This design was run with modified .lib files in place of the original ASAP7 PDK's. Gate delays, capacitances and power were changed (see the excerpt below), so these are not the results of the original ASAP7. The PDK's .lef, .gds and wire RC files are unchanged.

$ cat src/rtl/hls_sched_pkg.sv
// Shared types and constants for the four-product scheduler that
// time-multiplexes one pipelined multiplier.
package hls_sched_pkg;

  localparam int DW_DEF  = 16;
  localparam int NUM_OPS = 4;

  // Tag carried alongside each product through the multiplier pipeline.
  typedef logic [1:0] op_idx_t;

  localparam op_idx_t LAST_OP = op_idx_t'(NUM_OPS - 1);

  typedef enum logic [1:0] {
    IDLE,
    ISSUE,
    DRAIN
  } state_t;

endpackage

$ cat src/rtl/shared_mul_pipe.sv
// MUL_LAT-stage signed multiplier with a valid/tag shift register alongside.
// The product leaves the pipe MUL_LAT edges after it was issued.
module shared_mul_pipe
  import hls_sched_pkg::*;
#(
  parameter int DW      = DW_DEF,
  parameter int MUL_LAT = 2
) (
  input  logic                 Clk,
  input  logic                 Rst,
  input  logic                 in_vld,
  input  op_idx_t              in_tag,
  input  logic signed [DW-1:0] x,
  input  logic signed [DW-1:0] y,
  output logic                 out_vld,
  output op_idx_t              out_tag,
  output logic signed [DW-1:0] p
);

  logic [MUL_LAT-1:0]   vld_q;
  op_idx_t              tag_q  [MUL_LAT];
  logic signed [DW-1:0] prod_q [MUL_LAT];
  logic signed [DW-1:0] prod_lo;

  // The low DW bits of a product depend only on the low DW bits of the
  // operands, so evaluating in a DW-wide context is exactly the truncation.
  assign prod_lo = x * y;

  // Valid bits: the only pipeline state that must be cleared by reset.
  always_ff @(posedge Clk) begin
    // NOTE: non-blocking assignments let each stage sample the previous
    // stage's pre-edge value, which is what makes this a shift register.
    if (Rst) begin
      vld_q <= '0;
    end else begin
      vld_q[0] <= in_vld;
      for (int s = 1; s < MUL_LAT; s++) vld_q[s] <= vld_q[s-1];
    end
  end

  // Product and tag stages advance every cycle alongside the valids.
  always_ff @(posedge Clk) begin
    // NOTE: data stages carry no reset; a cleared valid bit makes their
    // contents don't-care, so resetting them would only add reset fan-out.
    tag_q[0]  <= in_tag;
    prod_q[0] <= prod_lo;
    for (int s = 1; s < MUL_LAT; s++) begin
      tag_q[s]  <= tag_q[s-1];
      prod_q[s] <= prod_q[s-1];
    end
  end

  assign out_vld = vld_q[MUL_LAT-1];
  assign out_tag = tag_q[MUL_LAT-1];
  assign p       = prod_q[MUL_LAT-1];

endmodule

$ cat src/rtl/hls_mul_share_sched.sv
// Four-product kernel (i=a*b, j=c*d, k=e*f, l=g*h) scheduled onto a single
// shared pipelined multiplier, keeping the Start/Done handshake of the
// fully parallel kernel. MUL_LAT must be at least 1.
module hls_mul_share_sched
  import hls_sched_pkg::*;
#(
  parameter int DW      = DW_DEF,
  parameter int MUL_LAT = 2
) (
  input  logic                 Clk,
  input  logic                 Rst,
  input  logic                 Start,
  input  logic signed [DW-1:0] a,
  input  logic signed [DW-1:0] b,
  input  logic signed [DW-1:0] c,
  input  logic signed [DW-1:0] d,
  input  logic signed [DW-1:0] e,
  input  logic signed [DW-1:0] f,
  input  logic signed [DW-1:0] g,
  input  logic signed [DW-1:0] h,
  output logic                 Busy,
  output logic                 Done,
  output logic signed [DW-1:0] i,
  output logic signed [DW-1:0] j,
  output logic signed [DW-1:0] k,
  output logic signed [DW-1:0] l
);

  state_t               state;
  op_idx_t              issue_cnt;
  logic signed [DW-1:0] bank_x [NUM_OPS];
  logic signed [DW-1:0] bank_y [NUM_OPS];

  logic                 mul_in_vld;
  logic signed [DW-1:0] mul_x;
  logic signed [DW-1:0] mul_y;
  logic                 mul_out_vld;
  op_idx_t              mul_out_tag;
  logic signed [DW-1:0] mul_p;

  logic                 accept;
  logic                 last_retire;

  assign accept      = (state == IDLE) && Start;
  assign last_retire = mul_out_vld && (mul_out_tag == LAST_OP);

  // Exactly one issue per cycle while in ISSUE; the issue counter is also the tag.
  assign mul_in_vld = (state == ISSUE);
  assign mul_x      = bank_x[issue_cnt];
  assign mul_y      = bank_y[issue_cnt];

  shared_mul_pipe #(
    .DW      (DW),
    .MUL_LAT (MUL_LAT)
  ) u_mul (
    .Clk     (Clk),
    .Rst     (Rst),
    .in_vld  (mul_in_vld),
    .in_tag  (issue_cnt),
    .x       (mul_x),
    .y       (mul_y),
    .out_vld (mul_out_vld),
    .out_tag (mul_out_tag),
    .p       (mul_p)
  );

  // Control FSM: accept in IDLE, four issues, then wait for the last retirement.
  always_ff @(posedge Clk) begin
    if (Rst) begin
      state     <= IDLE;
      issue_cnt <= '0;
      Busy      <= 1'b0;
      Done      <= 1'b0;
    end else begin
      Done <= 1'b0;
      case (state)
        IDLE: begin
          if (Start) begin
            state     <= ISSUE;
            issue_cnt <= '0;
            Busy      <= 1'b1;
          end
        end
        ISSUE: begin
          issue_cnt <= issue_cnt + 1'b1;
          if (issue_cnt == LAST_OP) state <= DRAIN;
        end
        DRAIN: begin
          if (last_retire) begin
            state <= IDLE;
            Busy  <= 1'b0;
            Done  <= 1'b1;
          end
        end
        default: state <= IDLE;
      endcase
    end
  end

  // Operand bank: captured only on the accept edge, so later input changes
  // and Starts that arrive while busy leave it untouched.
  always_ff @(posedge Clk) begin
    if (!Rst && accept) begin
      bank_x[0] <= a;  bank_y[0] <= b;
      bank_x[1] <= c;  bank_y[1] <= d;
      bank_x[2] <= e;  bank_y[2] <= f;
      bank_x[3] <= g;  bank_y[3] <= h;
    end
  end

  // Result registers, routed by the tag returning from the multiplier; each
  // one holds its value until its own product retires.
  always_ff @(posedge Clk) begin
    if (Rst) begin
      i <= '0;
      j <= '0;
      k <= '0;
      l <= '0;
    end else if (mul_out_vld) begin
      case (mul_out_tag)
        2'd0: i <= mul_p;
        2'd1: j <= mul_p;
        2'd2: k <= mul_p;
        2'd3: l <= mul_p;
      endcase
    end
  end

endmodule

$ cat config.mk
export PLATFORM = asap7
export DESIGN_NAME = hls_mul_share_sched
export DESIGN_NICKNAME = d
export VERILOG_FILES = /design/src/rtl/hls_sched_pkg.sv /design/src/rtl/shared_mul_pipe.sv /design/src/rtl/hls_mul_share_sched.sv
export SDC_FILE = /design/constraint.sdc
export NUM_CORES = 1
export LEC_CHECK = 0
export ABC_CLOCK_PERIOD_IN_PS = 4690
export BUFFER_PORTS_ARGS = -buffer_cell BUFx3_ASAP7_75t_R
export CORE_ASPECT_RATIO = 1.5
export CORE_MARGIN = 1
export CORE_UTILIZATION = 60
export CORNER = TC
export CTS_BUF_LIST = BUFx8_ASAP7_75t_R
export DETAILED_ROUTE_END_ITERATION = 12
export PLACE_DENSITY_LB_ADDON = 0.05
export RECOVER_POWER = 50
export SYNTH_ARGS = -nofsm -noshare
export SYNTH_HDL_FRONTEND = slang
export SYNTH_SLANG_ARGS = --single-unit
export TC_NLDM_LIB_FILES = /design/modified/asap7sc7p5t_AO_RVT_TT_nldm_211120.lib /design/modified/asap7sc7p5t_INVBUF_RVT_TT_nldm_220122.lib /design/modified/asap7sc7p5t_OA_RVT_TT_nldm_211120.lib /design/modified/asap7sc7p5t_SIMPLE_RVT_TT_nldm_211120.lib /design/modified/asap7sc7p5t_SEQ_RVT_TT_nldm_220123.lib
$ cat constraint.sdc
# times in ps, capacitances in fF
create_clock -name Clk -period 4690 [get_ports Clk]
set_input_delay 469 -clock Clk [delete_from_list [all_inputs] [get_ports Clk]]
set_output_delay 469 -clock Clk [all_outputs]
set_load 2 [all_outputs]
$ cat asap7_excerpts/config.mk
# Some lines of asap7/config.mk
# The design's config.mk overrides what is set with ?=.
export DONT_USE_CELLS          = *x1p*_ASAP7* *xp*_ASAP7*
export DONT_USE_CELLS          += SDF* ICG*
export IO_PLACER_H             ?= M4
export IO_PLACER_V             ?= M5
export PLACE_DENSITY ?= 0.60
export MIN_ROUTING_LAYER       ?= M2
export MIN_CLK_ROUTING_LAYER   ?= M4
export MAX_ROUTING_LAYER       ?= M7
$ cat asap7_excerpts/tech.lef
# Some lines of asap7/lef/asap7_tech_1x_201209.lef
LAYER M2
  TYPE ROUTING ;
  DIRECTION HORIZONTAL ;
  WIDTH 0.018 ;
  PITCH 0.045 0.036 ;
END M2
LAYER M3
  TYPE ROUTING ;
  DIRECTION VERTICAL ;
  PITCH 0.036 ;
  WIDTH 0.018 ;
END M3
LAYER M4
  TYPE ROUTING ;
  DIRECTION HORIZONTAL ;
  PITCH 0.048 ;
  WIDTH 0.024 ;
END M4
LAYER M5
  TYPE ROUTING ;
  DIRECTION VERTICAL ;
  PITCH 0.048 ;
  WIDTH 0.024 ;
END M5
LAYER M6
  TYPE ROUTING ;
  DIRECTION HORIZONTAL ;
  PITCH 0.064 ;
  WIDTH 0.032 ;
END M6
LAYER M7
  TYPE ROUTING ;
  DIRECTION VERTICAL ;
  PITCH 0.064 ;
  WIDTH 0.032 ;
  TYPE ROUTING ;
  DIRECTION VERTICAL ;
END M7
# Some lines of asap7/lef/asap7sc7p5t_28_R_1x_220121a.lef
SITE asap7sc7p5t
  CLASS CORE ;
  SIZE 0.054 BY 0.270 ;
END asap7sc7p5t
$ cat asap7_excerpts/setRC.tcl
# Some lines of asap7/setRC.tcl
# Resistance in kohm and capacitance in fF, per um of wire. Final timing uses extracted values instead.
set_layer_rc -layer M2 -resistance 4.62311E-02 -capacitance 1.84542E-01
set_layer_rc -layer M3 -resistance 3.63251E-02 -capacitance 1.53955E-01
set_layer_rc -layer M4 -resistance 2.03083E-02 -capacitance 1.89434E-01
set_layer_rc -layer M5 -resistance 1.93005E-02 -capacitance 1.71593E-01
set_layer_rc -layer M6 -resistance 1.18619E-02 -capacitance 1.76146E-01
set_layer_rc -layer M7 -resistance 1.25311E-02 -capacitance 1.47030E-01
set_wire_rc -signal -resistance 3.23151E-02 -capacitance 1.73323E-01
set_wire_rc -clock -resistance 5.13971E-02 -capacitance 1.44549E-01
$ cat asap7_excerpts/modified/cells.lib
/* Modified .lib (not the original ASAP7 values) */
/* An excerpt, not the whole library; the values are the modified ones that the flow read. It holds,
   for a selection of cell families, the type with the most total area after synthesis of the first
   run. It also covers part of the worst setup path after synthesis of the first run. Delay tables
   are given for some arcs of that path, cut to the rows and columns near its slews and loads. Of an
   arc's conditions, only those that set its delay on the path are kept. Further tables are
   examples, with their first few index points only. Units and nominal conditions, the same in each
   file, are given once. Other cells, attributes and tables are omitted. */
/* /design/modified/asap7sc7p5t_AO_RVT_TT_nldm_211120.lib (modified) */
library (asap7sc7p5t_AO_RVT_TT_nldm_211120) {
  delay_model : table_lookup;
  capacitive_load_unit (1,ff);
  leakage_power_unit : "1pW";
  time_unit : "1ps";
  voltage_unit : "1V";
  input_threshold_pct_fall : 50;
  input_threshold_pct_rise : 50;
  nom_voltage : 0.7;
  output_threshold_pct_fall : 50;
  output_threshold_pct_rise : 50;
  slew_lower_threshold_pct_fall : 10;
  slew_lower_threshold_pct_rise : 10;
  slew_upper_threshold_pct_fall : 90;
  slew_upper_threshold_pct_rise : 90;
  lu_table_template (delay_template_7x7_x1) {
    variable_1 : input_net_transition;
    variable_2 : total_output_net_capacitance;
  }
  power_lut_template (power_template_7x7_x1) {
    variable_1 : input_transition_time;
    variable_2 : total_output_net_capacitance;
  }
  cell (AO21x1_ASAP7_75t_R) {
    area : 0.08748;
    leakage_power () {
      value : 77.6531;
    }
    pin (Y) {
      direction : output;
      function : "(A1 * A2) + (B)";
      max_capacitance : 46.08;
      timing () {
        related_pin : "A2";
        timing_sense : positive_unate;
        timing_type : combinational;
        cell_rise (delay_template_7x7_x1) {
          index_1 ("20, 40");
          index_2 ("0.72, 1.44, 2.88, 5.76");
          values ( \
            "33.957, 39.2091, 48.8611, 67.2638", \
            "40.3746, 45.7653, 55.6643, 74.192" \
          );
        }
      }
      internal_power () {
        related_pin : "B";
        when : "(!A1 * !A2)";
        rise_power (power_template_7x7_x1) {
          index_1 ("5, 10, 20");
          index_2 ("0.72, 1.44");
          values ( \
            "0.111179, 0.115639", \
            "0.106603, 0.110811", \
            "0.10212, 0.105666" \
          );
        }
      }
    }
    pin (A1) {
      direction : input;
      capacitance : 0.817357;
      rise_capacitance : 0.817357;
      fall_capacitance : 0.804794;
    }
    pin (A2) {
      direction : input;
      capacitance : 0.837929;
      rise_capacitance : 0.837929;
      fall_capacitance : 0.837327;
    }
    pin (B) {
      direction : input;
      capacitance : 0.838983;
      rise_capacitance : 0.82983;
      fall_capacitance : 0.838983;
    }
  }
}
/* /design/modified/asap7sc7p5t_INVBUF_RVT_TT_nldm_220122.lib (modified) */
library (asap7sc7p5t_INVBUF_RVT_TT_nldm_211120) {
  lu_table_template (delay_template_7x7_x1) {
    variable_1 : input_net_transition;
    variable_2 : total_output_net_capacitance;
  }
  cell (BUFx2_ASAP7_75t_R) {
    area : 0.0729;
    leakage_power () {
      value : 110.505;
    }
    pin (Y) {
      direction : output;
      function : "A";
      max_capacitance : 92.16;
      timing () {
        related_pin : "A";
        timing_sense : positive_unate;
        timing_type : combinational;
        cell_rise (delay_template_7x7_x1) {
          index_1 ("40, 80, 160");
          index_2 ("5.76, 11.52, 23.04");
          values ( \
            "43.805, 57.4387, 84.3643", \
            "52.6457, 66.3527, 93.3419", \
            "64.5426, 78.2821, 105.3" \
          );
        }
      }
    }
    pin (A) {
      direction : input;
      capacitance : 0.806761;
      rise_capacitance : 0.806761;
      fall_capacitance : 0.806687;
    }
  }
  cell (INVx1_ASAP7_75t_R) {
    area : 0.04374;
    leakage_power () {
      value : 28.1373;
    }
    pin (Y) {
      direction : output;
      function : "!A";
      max_capacitance : 46.08;
      timing () {
        related_pin : "A";
        timing_sense : negative_unate;
        timing_type : combinational;
        cell_rise (delay_template_7x7_x1) {
          index_1 ("80, 160");
          index_2 ("1.44, 2.88");
          values ( \
            "41.3413, 56.9488", \
            "56.3079, 77.9997" \
          );
        }
      }
    }
    pin (A) {
      direction : input;
      capacitance : 0.874098;
      rise_capacitance : 0.874098;
      fall_capacitance : 0.873702;
    }
  }
}
/* /design/modified/asap7sc7p5t_OA_RVT_TT_nldm_211120.lib (modified) */
library (asap7sc7p5t_OA_RVT_TT_nldm_211120) {
  lu_table_template (delay_template_7x7_x1) {
    variable_1 : input_net_transition;
    variable_2 : total_output_net_capacitance;
  }
  cell (OA211x2_ASAP7_75t_R) {
    area : 0.11664;
    leakage_power () {
      value : 134.679;
    }
    pin (Y) {
      direction : output;
      function : "(A1 * B * C) + (A2 * B * C)";
      max_capacitance : 92.16;
      timing () {
        related_pin : "A1";
        timing_sense : positive_unate;
        timing_type : combinational;
        cell_rise (delay_template_7x7_x1) {
          index_1 ("5, 10, 20");
          index_2 ("1.44, 2.88, 5.76");
          values ( \
            "25.2677, 29.289, 36.0028", \
            "26.6211, 30.6473, 37.3532", \
            "29.5938, 33.6056, 40.2917" \
          );
        }
      }
    }
    pin (A1) {
      direction : input;
      capacitance : 0.610115;
      rise_capacitance : 0.603904;
      fall_capacitance : 0.610115;
    }
    pin (A2) {
      direction : input;
      capacitance : 0.646135;
      rise_capacitance : 0.645814;
      fall_capacitance : 0.646135;
    }
    pin (B) {
      direction : input;
      capacitance : 0.492265;
      rise_capacitance : 0.492265;
      fall_capacitance : 0.484436;
    }
    pin (C) {
      direction : input;
      capacitance : 0.505567;
      rise_capacitance : 0.505567;
      fall_capacitance : 0.49482;
    }
  }
}
/* /design/modified/asap7sc7p5t_SIMPLE_RVT_TT_nldm_211120.lib (modified) */
library (asap7sc7p5t_SIMPLE_RVT_TT_nldm_211120) {
  lu_table_template (delay_template_7x7_x1) {
    variable_1 : input_net_transition;
    variable_2 : total_output_net_capacitance;
  }
  power_lut_template (power_template_7x7_x1) {
    variable_1 : input_transition_time;
    variable_2 : total_output_net_capacitance;
  }
  cell (AND2x2_ASAP7_75t_R) {
    area : 0.08748;
    leakage_power () {
      value : 92.8673;
    }
    pin (Y) {
      direction : output;
      function : "(A * B)";
      max_capacitance : 92.16;
      timing () {
        related_pin : "B";
        timing_sense : positive_unate;
        timing_type : combinational;
        cell_rise (delay_template_7x7_x1) {
          index_1 ("40, 80");
          index_2 ("1.44, 2.88, 5.76");
          values ( \
            "33.2716, 37.4512, 44.7033", \
            "40.9548, 45.1799, 52.4875" \
          );
        }
      }
    }
    pin (A) {
      direction : input;
      capacitance : 0.565491;
      rise_capacitance : 0.565491;
      fall_capacitance : 0.550021;
    }
    pin (B) {
      direction : input;
      capacitance : 0.615797;
      rise_capacitance : 0.615449;
      fall_capacitance : 0.615797;
    }
  }
  cell (FAx1_ASAP7_75t_R) {
    area : 0.20412;
    leakage_power () {
      value : 197.336;
    }
    pin (CON) {
      direction : output;
      function : "(!A * !B) + (!A * !CI) + (!B * !CI)";
      max_capacitance : 46.08;
    }
    pin (SN) {
      direction : output;
      function : "(A * B * !CI) + (A * !B * CI) + (!A * B * CI) + (!A * !B * !CI)";
      max_capacitance : 46.08;
      timing () {
        related_pin : "CON";
        timing_sense : negative_unate;
        timing_type : combinational_rise;
        when : "(!A * !B * CI)";
        cell_rise (delay_template_7x7_x1) {
          index_1 ("20, 40, 80");
          index_2 ("0.72, 1.44");
          values ( \
            "27.3829, 34.6686", \
            "36.0544, 45.3203", \
            "47.6007, 60.6013" \
          );
        }
      }
    }
    pin (A) {
      direction : input;
      capacitance : 1.95485;
      rise_capacitance : 1.95092;
      fall_capacitance : 1.95485;
    }
    pin (B) {
      direction : input;
      capacitance : 2.13648;
      rise_capacitance : 2.13557;
      fall_capacitance : 2.13648;
    }
    pin (CI) {
      direction : input;
      capacitance : 1.59907;
      rise_capacitance : 1.59676;
      fall_capacitance : 1.59907;
    }
  }
  cell (NAND2x1_ASAP7_75t_R) {
    area : 0.08748;
    leakage_power () {
      value : 77.5502;
    }
    pin (Y) {
      direction : output;
      function : "(!A) + (!B)";
      max_capacitance : 46.08;
      timing () {
        related_pin : "A";
        timing_sense : negative_unate;
        timing_type : combinational;
        cell_rise (delay_template_7x7_x1) {
          index_1 ("5, 10");
          index_2 ("0.72, 1.44");
          values ( \
            "17.8486, 22.947", \
            "20.7991, 26.0649" \
          );
        }
      }
    }
    pin (A) {
      direction : input;
      capacitance : 1.49518;
      rise_capacitance : 1.49518;
      fall_capacitance : 1.4405;
    }
    pin (B) {
      direction : input;
      capacitance : 1.4954;
      rise_capacitance : 1.49315;
      fall_capacitance : 1.4954;
    }
  }
  cell (NOR2x1_ASAP7_75t_R) {
    area : 0.08748;
    leakage_power () {
      value : 59.9058;
    }
    pin (Y) {
      direction : output;
      function : "(!A * !B)";
      max_capacitance : 46.08;
      timing () {
        related_pin : "A";
        timing_sense : negative_unate;
        timing_type : combinational;
        cell_rise (delay_template_7x7_x1) {
          index_1 ("5, 10");
          index_2 ("0.72, 1.44");
          values ( \
            "11.4902, 14.9637", \
            "13.3517, 16.8526" \
          );
        }
      }
      internal_power () {
        related_pin : "B";
        rise_power (power_template_7x7_x1) {
          index_1 ("5, 10, 20");
          index_2 ("0.72, 1.44, 2.88");
          values ( \
            "0.287382, 0.293014, 0.297061", \
            "0.278271, 0.286937, 0.289341", \
            "0.272015, 0.276633, 0.281764" \
          );
        }
      }
    }
    pin (A) {
      direction : input;
      capacitance : 1.31178;
      rise_capacitance : 1.2625;
      fall_capacitance : 1.31178;
    }
    pin (B) {
      direction : input;
      capacitance : 1.33251;
      rise_capacitance : 1.33251;
      fall_capacitance : 1.32927;
    }
  }
  cell (OR3x1_ASAP7_75t_R) {
    area : 0.08748;
    leakage_power () {
      value : 54.3326;
    }
    pin (Y) {
      direction : output;
      function : "(A) + (B) + (C)";
      max_capacitance : 46.08;
      timing () {
        related_pin : "A";
        timing_sense : positive_unate;
        timing_type : combinational;
        cell_rise (delay_template_7x7_x1) {
          index_1 ("5, 10, 20");
          index_2 ("0.72, 1.44");
          values ( \
            "24.4806, 30.1116", \
            "27.5639, 33.1842", \
            "32.8539, 38.4878" \
          );
        }
      }
    }
    pin (A) {
      direction : input;
      capacitance : 0.863603;
      rise_capacitance : 0.863603;
      fall_capacitance : 0.860542;
    }
    pin (B) {
      direction : input;
      capacitance : 0.807471;
      rise_capacitance : 0.790945;
      fall_capacitance : 0.807471;
    }
    pin (C) {
      direction : input;
      capacitance : 0.807888;
      rise_capacitance : 0.789821;
      fall_capacitance : 0.807888;
    }
  }
  cell (XNOR2x2_ASAP7_75t_R) {
    area : 0.16038;
    leakage_power () {
      value : 163.211;
    }
    pin (Y) {
      direction : output;
      function : "(A * B) + (!A * !B)";
      max_capacitance : 92.16;
    }
    pin (A) {
      direction : input;
      capacitance : 1.36172;
      rise_capacitance : 1.35575;
      fall_capacitance : 1.36172;
    }
    pin (B) {
      direction : input;
      capacitance : 1.31649;
      rise_capacitance : 1.31649;
      fall_capacitance : 1.17008;
    }
  }
  cell (XOR2x2_ASAP7_75t_R) {
    area : 0.16038;
    pin (Y) {
      direction : output;
      function : "(A * !B) + (!A * B)";
      max_capacitance : 92.16;
      timing () {
        related_pin : "A";
        timing_sense : positive_unate;
        timing_type : combinational;
        when : "!B";
        cell_fall (delay_template_7x7_x1) {
          index_1 ("40, 80, 160");
          index_2 ("1.44, 2.88");
          values ( \
            "39.8994, 43.7673", \
            "50.5967, 54.6523", \
            "65.2058, 69.6351" \
          );
        }
      }
    }
    pin (A) {
      direction : input;
      capacitance : 1.28917;
      rise_capacitance : 1.17481;
      fall_capacitance : 1.28917;
    }
    pin (B) {
      direction : input;
      capacitance : 1.36084;
      rise_capacitance : 1.36084;
      fall_capacitance : 1.35007;
    }
  }
}
/* /design/modified/asap7sc7p5t_SEQ_RVT_TT_nldm_220123.lib (modified) */
library (asap7sc7p5t_SEQ_RVT_TT_nldm_220123) {
  lu_table_template (delay_template_7x7) {
    variable_1 : input_net_transition;
    variable_2 : total_output_net_capacitance;
  }
  power_lut_template (passive_power_template_7x1) {
    variable_1 : input_transition_time;
  }
  cell (DFFHQNx1_ASAP7_75t_R) {
    area : 0.2916;
    leakage_power () {
      value : 236.629;
    }
    pin (QN) {
      direction : output;
      function : "IQN";
      max_capacitance : 46.08;
      timing () {
        related_pin : "CLK";
        timing_sense : non_unate;
        timing_type : rising_edge;
        cell_rise (delay_template_7x7) {
          index_1 ("5, 10, 20");
          index_2 ("2.88, 5.76");
          values ( \
            "110.436, 135.055", \
            "113.641, 138.257", \
            "119.67, 144.288" \
          );
        }
      }
    }
    pin (CLK) {
      direction : input;
      capacitance : 0.574431;
      rise_capacitance : 0.574105;
      fall_capacitance : 0.574431;
      internal_power () {
        when : "(!D * !QN)";
        fall_power (passive_power_template_7x1) {
          index_1 ("5, 10, 20");
          values ( \
            "0.728773, 0.724414, 0.716923" \
          );
        }
      }
    }
    pin (D) {
      direction : input;
      capacitance : 0.676175;
      rise_capacitance : 0.676175;
      fall_capacitance : 0.672404;
    }
    ff (IQN,IQNN) {
      clocked_on : "CLK";
      next_state : "!D";
    }
  }
}
(results with the modified .lib)
==> The excerpt's cells in the synthesized netlist of the first run <==
{ "synth_cells_by_type": {"columns": ["cell", "n", "total_area_um2"], "rows": [
  ["DFFHQNx1", 238, 69.401],
  ["NOR2x1", 186, 16.271],
  ["AO21x1", 184, 16.096],
  ["FAx1", 75, 15.309],
  ["INVx1", 264, 11.547],
  ["NAND2x1", 130, 11.372],
  ["OA211x2", 97, 11.314],
  ["XNOR2x2", 64, 10.264],
  ["AND2x2", 102, 8.923],
  ["BUFx2", 77, 5.613],
  ["XOR2x2", 24, 3.849],
  ["OR3x1", 9, 0.787],
  ["types not in the excerpt (21)", 122, 14.259],
  ["total", 1572, 195.008]
]} }

==> Cell delays on the worst setup path before layout of the first run <==
OpenSTA, ideal clock, no wires.
{ "synth_path_start": {"path_type": "register -> register", "launch_clk_at_ps": 0.0} }
{ "synth_path_arcs": {"columns": ["cell", "arc", "edge_in_out", "input_slew_ps", "fanout", "output_load_fF", "arc_delay_ps", "t_out_ps"], "rows": [
  ["DFFHQNx1", "CLK to QN", "rise to rise", 0.0, 2, 5.35, 128.4, 128.4],
  ["BUFx12f", "A to Y", "rise to rise", 106.2, 10, 21.43, 49.0, 177.4],
  ["BUFx12f", "A to Y", "rise to rise", 28.6, 10, 11.53, 29.4, 206.8],
  ["BUFx3", "A to Y", "rise to rise", 17.1, 10, 10.10, 37.7, 244.4],
  ["AO21x1", "A2 to Y", "rise to rise", 39.6, 1, 0.84, 41.1, 285.5],
  ["AO21x1", "A2 to Y", "rise to rise", 20.4, 4, 3.90, 55.5, 341.1],
  ["BUFx2", "A to Y", "rise to rise", 61.4, 10, 7.02, 51.5, 392.6],
  ["AND2x2", "B to Y", "rise to rise", 41.7, 1, 2.14, 35.6, 428.2],
  ["FAx1", "B to CON", "rise to fall", 17.8, 1, 0.87, 34.3, 462.5],
  ["FAx1", "CON to SN", "fall to rise", 42.1, 1, 0.87, 38.7, 501.2],
  ["INVx1", "A to Y", "rise to fall", 66.2, 1, 1.95, 36.4, 537.6],
  ["FAx1", "A to CON", "fall to rise", 40.9, 2, 2.69, 75.1, 612.7],
  ["[4 not listed]", null, null, null, null, null, null, null],
  ["XOR2x2", "A to Y", "fall to fall", 99.5, 1, 2.14, 56.2, 978.1],
  ["FAx1", "B to CON", "fall to rise", 18.0, 3, 3.57, 78.4, 1056.5],
  ["FAx1", "CON to SN", "rise to fall", 136.2, 2, 1.90, 68.8, 1125.3],
  ["INVx1", "A to Y", "fall to rise", 85.8, 1, 2.14, 50.2, 1175.5],
  ["FAx1", "B to CON", "rise to fall", 58.4, 2, 2.38, 69.4, 1244.8],
  ["MAJx2", "C to Y", "fall to fall", 83.2, 1, 1.03, 73.0, 1317.9],
  ["MAJx2", "C to Y", "fall to fall", 23.4, 2, 2.39, 57.8, 1375.7],
  ["MAJx2", "C to Y", "fall to fall", 30.5, 1, 1.03, 55.3, 1431.0],
  ["MAJx2", "C to Y", "fall to fall", 23.3, 2, 2.20, 57.0, 1488.0],
  ["MAJx2", "C to Y", "fall to fall", 28.6, 1, 1.03, 54.5, 1542.5],
  ["MAJx2", "C to Y", "fall to fall", 24.8, 1, 1.17, 53.4, 1595.9],
  ["XNOR2x2", "B to Y", "fall to rise", 23.7, 1, 0.68, 34.1, 1630.0]
]} }
{ "synth_path_end": {"t_arrival_ps": 1630.0, "required_time_ps": 4652.9, "setup_slack_ps": 3022.9} }

(results with the modified .lib)
==> impl_metrics.json, run 1 <==
{
  "asyncSetResetFlopFracSynth_pct": 0,
  "synth_comb_area_leader": "simple AND/OR/NAND/NOR gates",
  "r2r_end": "u_mul.prod_q[0][14]",
  "ctsLongestPathBuffers": 3,
  "fin_hold_ws_ps": 79.25,
  "critical_path_required_ps": 4774,
  "final-seq-area_um2": 69.44,
  "hold_path_class": "reg -> reg",
  "final_nets": 1919,
  "cp_cell_sequence": "BUFx3 -> INVx1 -> OA211x2 -> AO21x1 -> AND2x2 -> XNOR2x2 -> XNOR2x2 -> FAx1 -> OR3x1 -> INVx2 -> FAx1 -> XOR2x2 -> FAx1 -> INVx1 -> FAx1 -> MAJx2 -> MAJx2 -> MAJx2 -> MAJx2 -> MAJx2 -> MAJx2 -> XNOR2x2",
  "layout-drive-gt1-share_pct": 33.62,
  "ir_drop_v": 0.0008321,
  "most-common-layout-cells": "INVx1 (271), DFFHQNx1 (236), NOR2x1 (186)",
  "post_dp_hpwl_um": 2936,
  "multi_input_area_um2": 105.9,
  "critical_path.endpoint_type": "flop",
  "timing.hold.worst.start": "u_mul.prod_q[0][4]",
  "grt_pass1_wl_um": 5920,
  "share_of_the_synthesized_area_in_compound_gates_ao_oa_aoi_oai_pct": 16.60,
  "mappedNetlistArea_um2": 195.0,
  "synth-simple-area-share_pct": 20.84,
  "num-fill-cells": 1850,
  "area_share_of_xor_xnor_cells_in_the_synthesized_design_pct": 7.865,
  "first_global_vias": 12000,
  "critical_path.max_fanout": 34,
  "ratio_of_routed_vias_to_standard_cells": 6.452,
  "dieArea_um2": 402.6,
  "hold_depth": 1,
  "cts-root-buf": "BUFx8",
  "area_of_the_placeable_core_um2": 321.2,
  "power_density_mw_per_mm2": 1836,
  "rows": 81,
  "cts_made_buffers": 21,
  "synth_fa_ha_area_share_pct": 8.994,
  "mostFrequentLayoutCell": "INVx1",
  "report.final.setup_viol": 0,
  "syn_inst": 1572,
  "timing.max_cap.violations": 0,
  "cp.arrival_ps": 2082,
  "detail_route.iter0.violations": 349,
  "final_min_period_over_clock_period_pct": 42.60,
  "reg2reg_setup_slack_ps": 2692,
  "number_of_hold_buffers_added_after_cts": 0,
  "final_max_slew_viol_count": 21,
  "wl_per_cell_um": 1.932,
  "post_cts.repair.setup_buffers": 0,
  "critical_path_startpoint_category": "flop",
  "setup_tns_ps": 0,
  "max_freq_ghz": 0.5005,
  "height_of_the_chip_um": 24.08,
  "io-pin-count": 197,
  "postLayoutCoreUtil_pct": 66.89,
  "sequential_element_share_of_the_synthesized_area_pct": 35.59,
  "cts_repair_resize_count": 0,
  "postPlaceCellArea_um2": 210.5,
  "route.detailed.drc": 0,
  "cts_tree": "done",
  "count_of_vias_placed_by_the_detailed_router": 12200,
  "reg2reg_path_depth": 22,
  "grt_remaining_overflow": 0,
  "critical-path-top-delay-family": "adder cells",
  "dieWidth_um": 16.72,
  "fin_worst_skew_ps": 9.282,
  "cpPeakStageDelay_ps": 175,
  "grtUsageTotal_pct": 11.12,
  "worst_skew_pair.late_latency_ps": 107,
  "grt_max_degree": 96,
  "routed_wirelength_um": 3651,
  "synth_area_per_cell_um2": 0.1241,
  "ys_dominant_reg_cell": "DFFHQNx1",
  "finalHoldViolations": 0,
  "clock-sinks": 238,
  "n_antenna_cell": 0,
  "maxSlewHeadroom_pct": -21.13,
  "initial_core_util_pct": 60.71,
  "worst-slew-pin-transition_ps": 387.6,
  "grt_setup_unrepaired": "false",
  "gp_congestion": 0.5693,
  "critical_path.n_buffers_inverters": 4,
  "port_buffers": 196,
  "cts-htree-levels": 1,
  "synthesis.yosys.warnings": 1,
  "crit_path_top_delay_cell": "INVx1",
  "synthDistinctLibCells": 33,
  "drtAntennaViolNets": 0,
  "violated_checks": "slew limit",
  "synthesized_netlist_net_count": 1778,
  "cellLeakagePower_nw": 155.1,
  "outcome": "finished, violations left",
  "synth-seq-cells": 238,
  "areaGrowthSynthToFinish_pct": 10.18,
  "critPathMostFrequentCell": "MAJx2",
  "final_period_minus_worst_setup_slack_ps": 1998,
  "final_area_um2": 214.9,
  "holdPathEnd": "u_mul.prod_q[0][20]",
  "drt_first_pass_iters": 4,
  "reg_clk_slew_reported_paths_ps": 24,
  "critical_path_class": "reg -> reg"
}
==> registers in the layout, summed over array words and instances (netlist names), 4 cells and up, named ones only <==
register      count
u_mul.tag_q       4
k                16
bank_y           64
j                16
i                16
u_mul.prod_q     32
bank_x           64
l                16
==> per-stage QoR <==
step / total power [mW] / std cells / setup slack, ps
5_1_grt: 0.4076 / 1890 / 2619
2_1_floorplan: 0.3319 / 1572 / 3023
6_report: 0.3945 / 1890 / 2692
4_1_cts: 0.3962 / 1890 / 2833
3_5_place_dp: 0.3512 / 1852 / 2832
3_3_place_gp: 0.3489 / 1852 / 2848
==> where the power goes <==
| group | internal [mW] | switching (mW) |
|---|---|---|
| Sequential | 0.103 | 0.0127 |
| Clock | 0.0238 | 0.0236 |
| Combinational | 0.117 | 0.114 |
| Total | 0.244 | 0.150 |
==> metal layers <==
layer	vias up	GRT usage [%]	part of all wire [%]	wire length, um
M1	4978	-	-	-
M2	6546	22.07	34	1237
M6	0	0	0	0
M3	552	25.67	55	2016
M4	119	2.837	7.4	269
M7	-	0	0	0
M5	0	3.016	3.5	129
==> area by class of cell <==
class | count | share of cell area (%)
Clock inverter | 12 | 0.2986
Sequential cell | 238 | 32.32
Tap cell | 162 | 2.199
Inverter | 266 | 5.422
Clock buffer | 26 | 2.117
Multi-Input combinational cell | 974 | 49.28
Timing Repair Buffer | 212 | 8.367
==> logic make-up (layout without fill, tap and decap cells) <==
family / count (synthesis) / after routing
xor gates and xnor gates: 95 / 95
DFF: 238 / 238
buffers and inverters: 360 / 516
adders and majority gates: 92 / 92
AOI/OAI and AO/OA: 325 / 325
and+or+nand+nor: 462 / 462
==> synthesized netlist by cell type, types with 4 or more instances <==
cell / count / area share [%]
XOR2x2: 24 / 2.0
OR2x2: 5 / 0.22
XNOR2x2: 64 / 5.3
AND3x1: 24 / 1.1
BUFx12f: 4 / 0.54
BUFx2: 77 / 2.9
FAx1: 75 / 7.9
XNOR2x1: 5 / 0.45
AOI21x1: 15 / 0.90
AND2x2: 102 / 4.6
BUFx3: 7 / 0.31
NAND2x1: 130 / 5.8
DFFHQNx1: 238 / 36
OA211x2: 97 / 5.8
AO21x2: 11 / 0.58
MAJx2: 17 / 1.1
OR3x1: 9 / 0.40
OA21x2: 10 / 0.52
AO21x1: 184 / 8.3
NOR2x1: 186 / 8.3
INVx1: 264 / 5.9
==> worst max-delay path by stage <==
stage	endpoint	slack, ps	cells past startpoint
3_5_place_dp	u_mul.prod_q[0][14]	2832	22
4_1_cts	u_mul.prod_q[0][14]	2833	22
6_report	u_mul.prod_q[0][14]	2692	22
5_1_grt	u_mul.prod_q[0][14]	2619	22
2_1_floorplan	u_mul.prod_q[0][14]	3023	24
3_3_place_gp	u_mul.prod_q[0][14]	2848	22
Power figures use the tool's default switching activity.
==> inputs of run 2 (changes only) <==
Settings changed: ABC_CLOCK_PERIOD_IN_PS 4690 to 1840.
Clock period 4690 ps to 1840 ps, I/O delays scaled along.
(results with the modified .lib)
==> run 2 against run 1 <==
Against the previous run:
- the flow now finishes without violations
- total power rose to 2.6 times the previous value
- first-iteration DRC count down 8.9%
- sequential cell count unchanged
- via count up 0.53%
- critical path depth unchanged
- final area up 0.25%
- worst setup slack worse by 2600 ps
- worst hold slack better by 0.53 ps
- critical endpoint unchanged
- largest cell class unchanged
- largest power group unchanged
==> impl_metrics.json, run 2 (same netlist as run 1, synthesis figures left out) <==
{
  "cpPeakStageDelay_ps": 164,
  "number_of_hold_buffers_added_after_cts": 0,
  "worst_skew_pair.late_latency_ps": 109,
  "areaGrowthSynthToFinish_pct": 10.46,
  "wl_per_cell_um": 1.913,
  "critical_path.max_fanout": 51,
  "worst-slew-pin-transition_ps": 295.9,
  "power_density_mw_per_mm2": 4680,
  "reg_clk_slew_reported_paths_ps": 25,
  "route.detailed.drc": 0,
  "final-seq-area_um2": 69.44,
  "dieWidth_um": 16.72,
  "gp_congestion": 0.5863,
  "report.final.setup_viol": 0,
  "routed_wirelength_um": 3619,
  "ratio_of_routed_vias_to_standard_cells": 6.480,
  "rows": 81,
  "multi_input_area_um2": 105.9,
  "maxSlewHeadroom_pct": 7.538,
  "cts-root-buf": "BUFx8",
  "postLayoutCoreUtil_pct": 67.06,
  "registers_with_the_most_flip_flops": "bank_x x64, bank_y x64, u_mul.prod_q x32",
  "grt_setup_unrepaired": "false",
  "setup_tns_ps": 0,
  "max_freq_ghz": 0.5670,
  "finalHoldViolations": 0,
  "io-pin-count": 197,
  "ctsLongestPathBuffers": 3,
  "final_max_slew_viol_count": 0,
  "cts_made_buffers": 20,
  "initial_core_util_pct": 60.71,
  "drt_first_pass_iters": 4,
  "fin_hold_ws_ps": 79.79,
  "timing.max_cap.violations": 0,
  "fin_worst_skew_ps": 10.32,
  "grt_pass1_wl_um": 5828,
  "grtUsageTotal_pct": 10.93,
  "area_of_the_placeable_core_um2": 321.2,
  "count_of_vias_placed_by_the_detailed_router": 12260,
  "layout-drive-gt1-share_pct": 34.05,
  "outcome": "complete, no violations",
  "cp_cell_sequence": "BUFx6f -> NAND2x1 -> OA211x2 -> AO21x2 -> AND2x2 -> FAx1 -> INVx1 -> FAx1 -> OR3x1 -> INVx2 -> FAx1 -> XOR2x2 -> FAx1 -> INVx1 -> FAx1 -> MAJx2 -> MAJx2 -> MAJx2 -> MAJx2 -> MAJx2 -> MAJx2 -> XNOR2x2",
  "grt_remaining_overflow": 0,
  "grt_max_degree": 91,
  "critical_path_required_ps": 1924,
  "critical_path.endpoint_type": "flop",
  "hold_path_class": "reg -> reg",
  "num-fill-cells": 1814,
  "n_antenna_cell": 0,
  "cts_tree": "done",
  "critical-path-top-delay-family": "adder cells",
  "height_of_the_chip_um": 24.08,
  "critPathMostFrequentCell": "MAJx2",
  "dieArea_um2": 402.6,
  "post_dp_hpwl_um": 2922,
  "ir_drop_v": 0.002626,
  "final_nets": 1924,
  "first_global_vias": 12060,
  "most-common-layout-cells": "INVx1 (266), DFFHQNx1 (236), NOR2x1 (186)",
  "final_period_minus_worst_setup_slack_ps": 1764,
  "port_buffers": 196,
  "drtAntennaViolNets": 0,
  "mostFrequentLayoutCell": "INVx1",
  "critical_path.n_buffers_inverters": 4,
  "critical_path_startpoint_category": "flop",
  "final_min_period_over_clock_period_pct": 95.85,
  "post_cts.repair.setup_buffers": 0,
  "cts-htree-levels": 1,
  "cp.arrival_ps": 1848,
  "detail_route.iter0.violations": 318,
  "cellLeakagePower_nw": 155.6,
  "clock-sinks": 238,
  "crit_path_top_delay_cell": "FAx1",
  "power_mw": 1.008,
  "cts_repair_resize_count": 0,
  "critical_path_class": "reg -> reg"
}
==> run 2: worst register-to-register path, delay by kind of cell (launching register included) <==
| family | cells | stage delay, ps |
|---|---|---|
| xor gates and xnor gates | 2 | 99 |
| AOI/OAI and AO/OA | 2 | 101 |
| DFF | 1 | 151 |
| buffers and inverters | 4 | 199 |
| adders and majority gates | 11 | 972 |
| and+or+nand+nor | 3 | 219 |
==> run 2: routing by layer <==
metal  global-route usage, %  wire length (um)
M6                         0                 0
M3                     25.55              1990
M4                     2.770               268
M2                     21.38              1229
M7                         0                 0
M5                     2.888               130
==> run 2: path summary, 6_finish.rpt <==
| check | startpoint | endpoint | slack [ps] | depth (start not counted) |
|---|---|---|---|---|
| setup / recovery | flop | u_mul.prod_q[0][14] | 76 | 22 |
| hold / removal | u_mul.prod_q[0][4] | u_mul.prod_q[0][20] | 80 | 1 |
| setup reg to reg | flop | u_mul.prod_q[0][14] | 76 | 22 |
| hold reg to reg | u_mul.prod_q[0][4] | u_mul.prod_q[0][20] | 80 | 1 |
==> run 2: cell type report <==
| cell class | instances | area share, % |
|---|---|---|
| repair buffers | 218 | 8.549 |
| flip-flops and latches | 238 | 32.24 |
| clock buffers | 28 | 2.274 |
| multi-input cells | 974 | 49.16 |
| clock inverters | 6 | 0.1692 |
| well taps | 162 | 2.193 |
| inverters | 266 | 5.415 |
==> run 2: report_power, final <==
| part | leakage, nW | switching (mW) | internal (mW) |
|---|---|---|---|
| clock | 5.60 | 0.0596 | 0.0645 |
| combinational | 94.4 | 0.289 | 0.299 |
| sequential | 55.7 | 0.0329 | 0.263 |
| total | 156 | 0.381 | 0.626 |
==> run 2: through the flow <==
step	setup slack [ps]	area [um2]	instances
after floorplan	172.9	195.0	1572
after global placement	127.2	211.1	1858
after detailed placement	92.50	211.1	1858
after CTS	92.07	216.4	1892
after global routing	21.88	215.4	1892
final	76.36	215.4	1892
==> inputs of run 3 (changes only) <==
Settings changed: ABC_AREA set to 1.
(results with the modified .lib)
==> run 3 against run 2 <==
Against the previous run:
- final area increased by 1.0%
- highest routed layer unchanged
- critical endpoint is now u_mul.prod_q[0][15]
- synthesized cell count is 2.5% lower
- global-route usage barely moved
- die area increased by 1.2%
- worst hold slack worse by 0.38 ps
- the run now ends with slew limit unresolved
- count of clock-buffer cells in the layout fell by 1
- maximum frequency rose by 0.80%
- register-to-register slack improved by 14 ps
- cell count decreased by 1.7%
==> impl_metrics.json, run 3 <==
{
  "count_of_vias_placed_by_the_detailed_router": 11960,
  "asyncSetResetFlopFracSynth_pct": 0,
  "dieWidth_um": 16.82,
  "detail_route.iter0.violations": 259,
  "critical_path.max_fanout": 45,
  "ctsLongestPathBuffers": 3,
  "hold_path_class": "reg -> reg",
  "max_freq_ghz": 0.5715,
  "hold_depth": 1,
  "critical_path_class": "reg -> reg",
  "cts_tree": "done",
  "synthesis.yosys.warnings": 1,
  "worst-slew-pin-transition_ps": 378.4,
  "synth_area_per_cell_um2": 0.1290,
  "critical_path.endpoint_type": "flop",
  "cts_made_buffers": 21,
  "dpl_worst_slack_ps": 91.04,
  "layout-drive-gt1-share_pct": 27.08,
  "critPathMostFrequentCell": "FAx1",
  "synthDistinctLibCells": 32,
  "final-seq-area_um2": 69.46,
  "postLayoutSetupSlackWorst_ps": 90.29,
  "height_of_the_chip_um": 24.22,
  "n_antenna_cell": 0,
  "synth-seq-cells": 238,
  "num-fill-cells": 1879,
  "grt_max_degree": 88,
  "final_nets": 1886,
  "most-common-layout-cells": "NOR2x1 (331), DFFHQNx1 (236), INVx1 (216)",
  "critical_path_required_ps": 1924,
  "reg_clk_slew_reported_paths_ps": 24,
  "finalHoldViolations": 0,
  "critical_path.n_buffers_inverters": 6,
  "grt_pass1_wl_um": 5806,
  "cp_cell_sequence": "INVx6 -> NOR2x1 -> OAI22x1 -> NOR2x1 -> FAx1 -> INVx1 -> FAx1 -> INVx1 -> FAx1 -> INVx1 -> FAx1 -> INVx1 -> FAx1 -> FAx1 -> INVx1 -> NOR2x1 -> MAJx2 -> AOI21x1 -> OAI21x1 -> NOR2x1 -> XOR2x2 -> XOR2x2 -> XOR2x1",
  "final_max_slew_viol_count": 69,
  "rows": 82,
  "report.final.setup_viol": 0,
  "areaGrowthSynthToFinish_pct": 10.11,
  "route.detailed.drc": 0,
  "gp_congestion": 0.5627,
  "cpPeakStageDelay_ps": 178,
  "mostFrequentLayoutCell": "NOR2x1",
  "drt_first_pass_iters": 4,
  "routed_wirelength_um": 3619,
  "crit_path_top_delay_cell": "FAx1",
  "r2r_end": "u_mul.prod_q[0][15]",
  "ys_dominant_reg_cell": "DFFHQNx1",
  "netlist.area_leader.share_pct": 35.12,
  "critical_path_startpoint_category": "flop",
  "syn_inst": 1532,
  "synthesized_netlist_net_count": 1738,
  "cp.arrival_ps": 1834,
  "final_period_minus_worst_setup_slack_ps": 1750,
  "ratio_of_routed_vias_to_standard_cells": 6.431,
  "first_global_vias": 11950,
  "dieArea_um2": 407.4,
  "post_cts.repair.setup_buffers": 0,
  "clock-sinks": 238,
  "synth_area_leaders": "DFFHQNx1 (35%), NOR2x1 (15%), FAx1 (7.7%)",
  "grt_setup_unrepaired": "false",
  "timing.hold.worst.start": "u_mul.prod_q[0][6]",
  "cts_repair_resize_count": 0,
  "reg2reg_setup_slack_ps": 90,
  "yosysTopAreaCell": "DFFHQNx1",
  "fin_worst_skew_ps": 9.652,
  "critical-path-top-delay-family": "adder cells",
  "grt_remaining_overflow": 0,
  "synthMostInstantiatedCell": "NOR2x1",
  "io-pin-count": 197,
  "cts-root-buf": "BUFx8",
  "setup_tns_ps": 0,
  "holdPathEnd": "u_mul.prod_q[0][22]",
  "initial_core_util_pct": 60.54,
  "number_of_hold_buffers_added_after_cts": 0,
  "final_min_period_over_clock_period_pct": 95.09,
  "registers_with_the_most_flip_flops": "bank_x x64, bank_y x64, u_mul.prod_q x32",
  "violated_checks": "slew limit",
  "multi_input_area_um2": 110.6,
  "synth_commonest_cells": "NOR2x1 (331), DFFHQNx1 (238), INVx1 (212)",
  "post_dp_hpwl_um": 2918,
  "grtUsageTotal_pct": 10.95,
  "outcome": "finished, violations left",
  "maxSlewHeadroom_pct": -18.25,
  "timing.max_cap.violations": 0,
  "sequential_element_share_of_the_synthesized_area_pct": 35.12,
  "reg2reg_path_depth": 23,
  "area_of_the_placeable_core_um2": 326.4,
  "port_buffers": 196,
  "cts-htree-levels": 1,
  "worst_skew_pair.late_latency_ps": 109,
  "drtAntennaViolNets": 0,
  "mappedNetlistArea_um2": 197.6,
  "wl_per_cell_um": 1.947
}
-- run 3: changes by cell type after synthesis, moves of 17 or more --
| cell | change |
|---|---|
| OA211x2 | -97 |
| INVx1 | -52 |
| BUFx2 | -17 |
| NOR2x1 | +145 |
| AOI21x1 | +53 |
| XOR2x2 | +65 |
| OA21x2 | +32 |
| OAI21x1 | +74 |
| XNOR2x2 | -53 |
| OAI22x1 | +25 |
| NAND2x1 | -117 |
| AND2x2 | -56 |
-- run 3: cell type report --
type	instances	area share, %
Multi-Input combinational cell	992	50.86
Sequential cell	238	31.93
Timing Repair Buffer	212	8.156
Inverter	215	4.389
Tap cell	164	2.198
Clock buffer	27	2.171
Clock inverter	11	0.3016
-- run 3: per-stage QoR --
stage / instance area, um2 / hold WS (ps) / std cells / utilization (%)
3_5_place_dp: 213.2 / 86.36 / 1821 / 65.34
4_1_cts: 218.6 / 78.13 / 1859 / 66.98
3_3_place_gp: 213.2 / 85.71 / 1821 / 65.34
6_report: 217.6 / 79.41 / 1859 / 66.66
2_1_floorplan: 197.6 / 85.90 / 1532 / -
5_1_grt: 217.6 / 82.05 / 1859 / 66.66
-- run 3: worst max-delay path by stage --
stage,from,end,slack [ps],depth (start not counted)
2_1_floorplan,flop,u_mul.prod_q[0][15],232,25
3_3_place_gp,flop,u_mul.prod_q[0][15],122,23
3_5_place_dp,flop,u_mul.prod_q[0][15],91,23
4_1_cts,flop,u_mul.prod_q[0][15],95,23
5_1_grt,flop,u_mul.prod_q[0][15],25,23
6_report,flop,u_mul.prod_q[0][15],90,23
-- run 3: logic make-up after synthesis --
family	Yosys count	synth area share [%]
compound gates	386	20.46
xor+xnor	106	8.648
fa+ha+maj	77	7.881
buf+inv	302	8.877
flops	238	35.12
simple gates	423	19.01
-- run 3: per-layer routing --
metal	share of wire [%]	wire length [um]	global-route usage [%]
M7	0	0	0
M3	57	2074	26.35
M6	0	0	0
M5	3.8	138	3.134
M2	32	1168	20.07
M4	6.6	238	2.938
Power of run 3 is not shown: default switching activity piles up to over one toggle a cycle in this logic, so the estimate is an artifact.
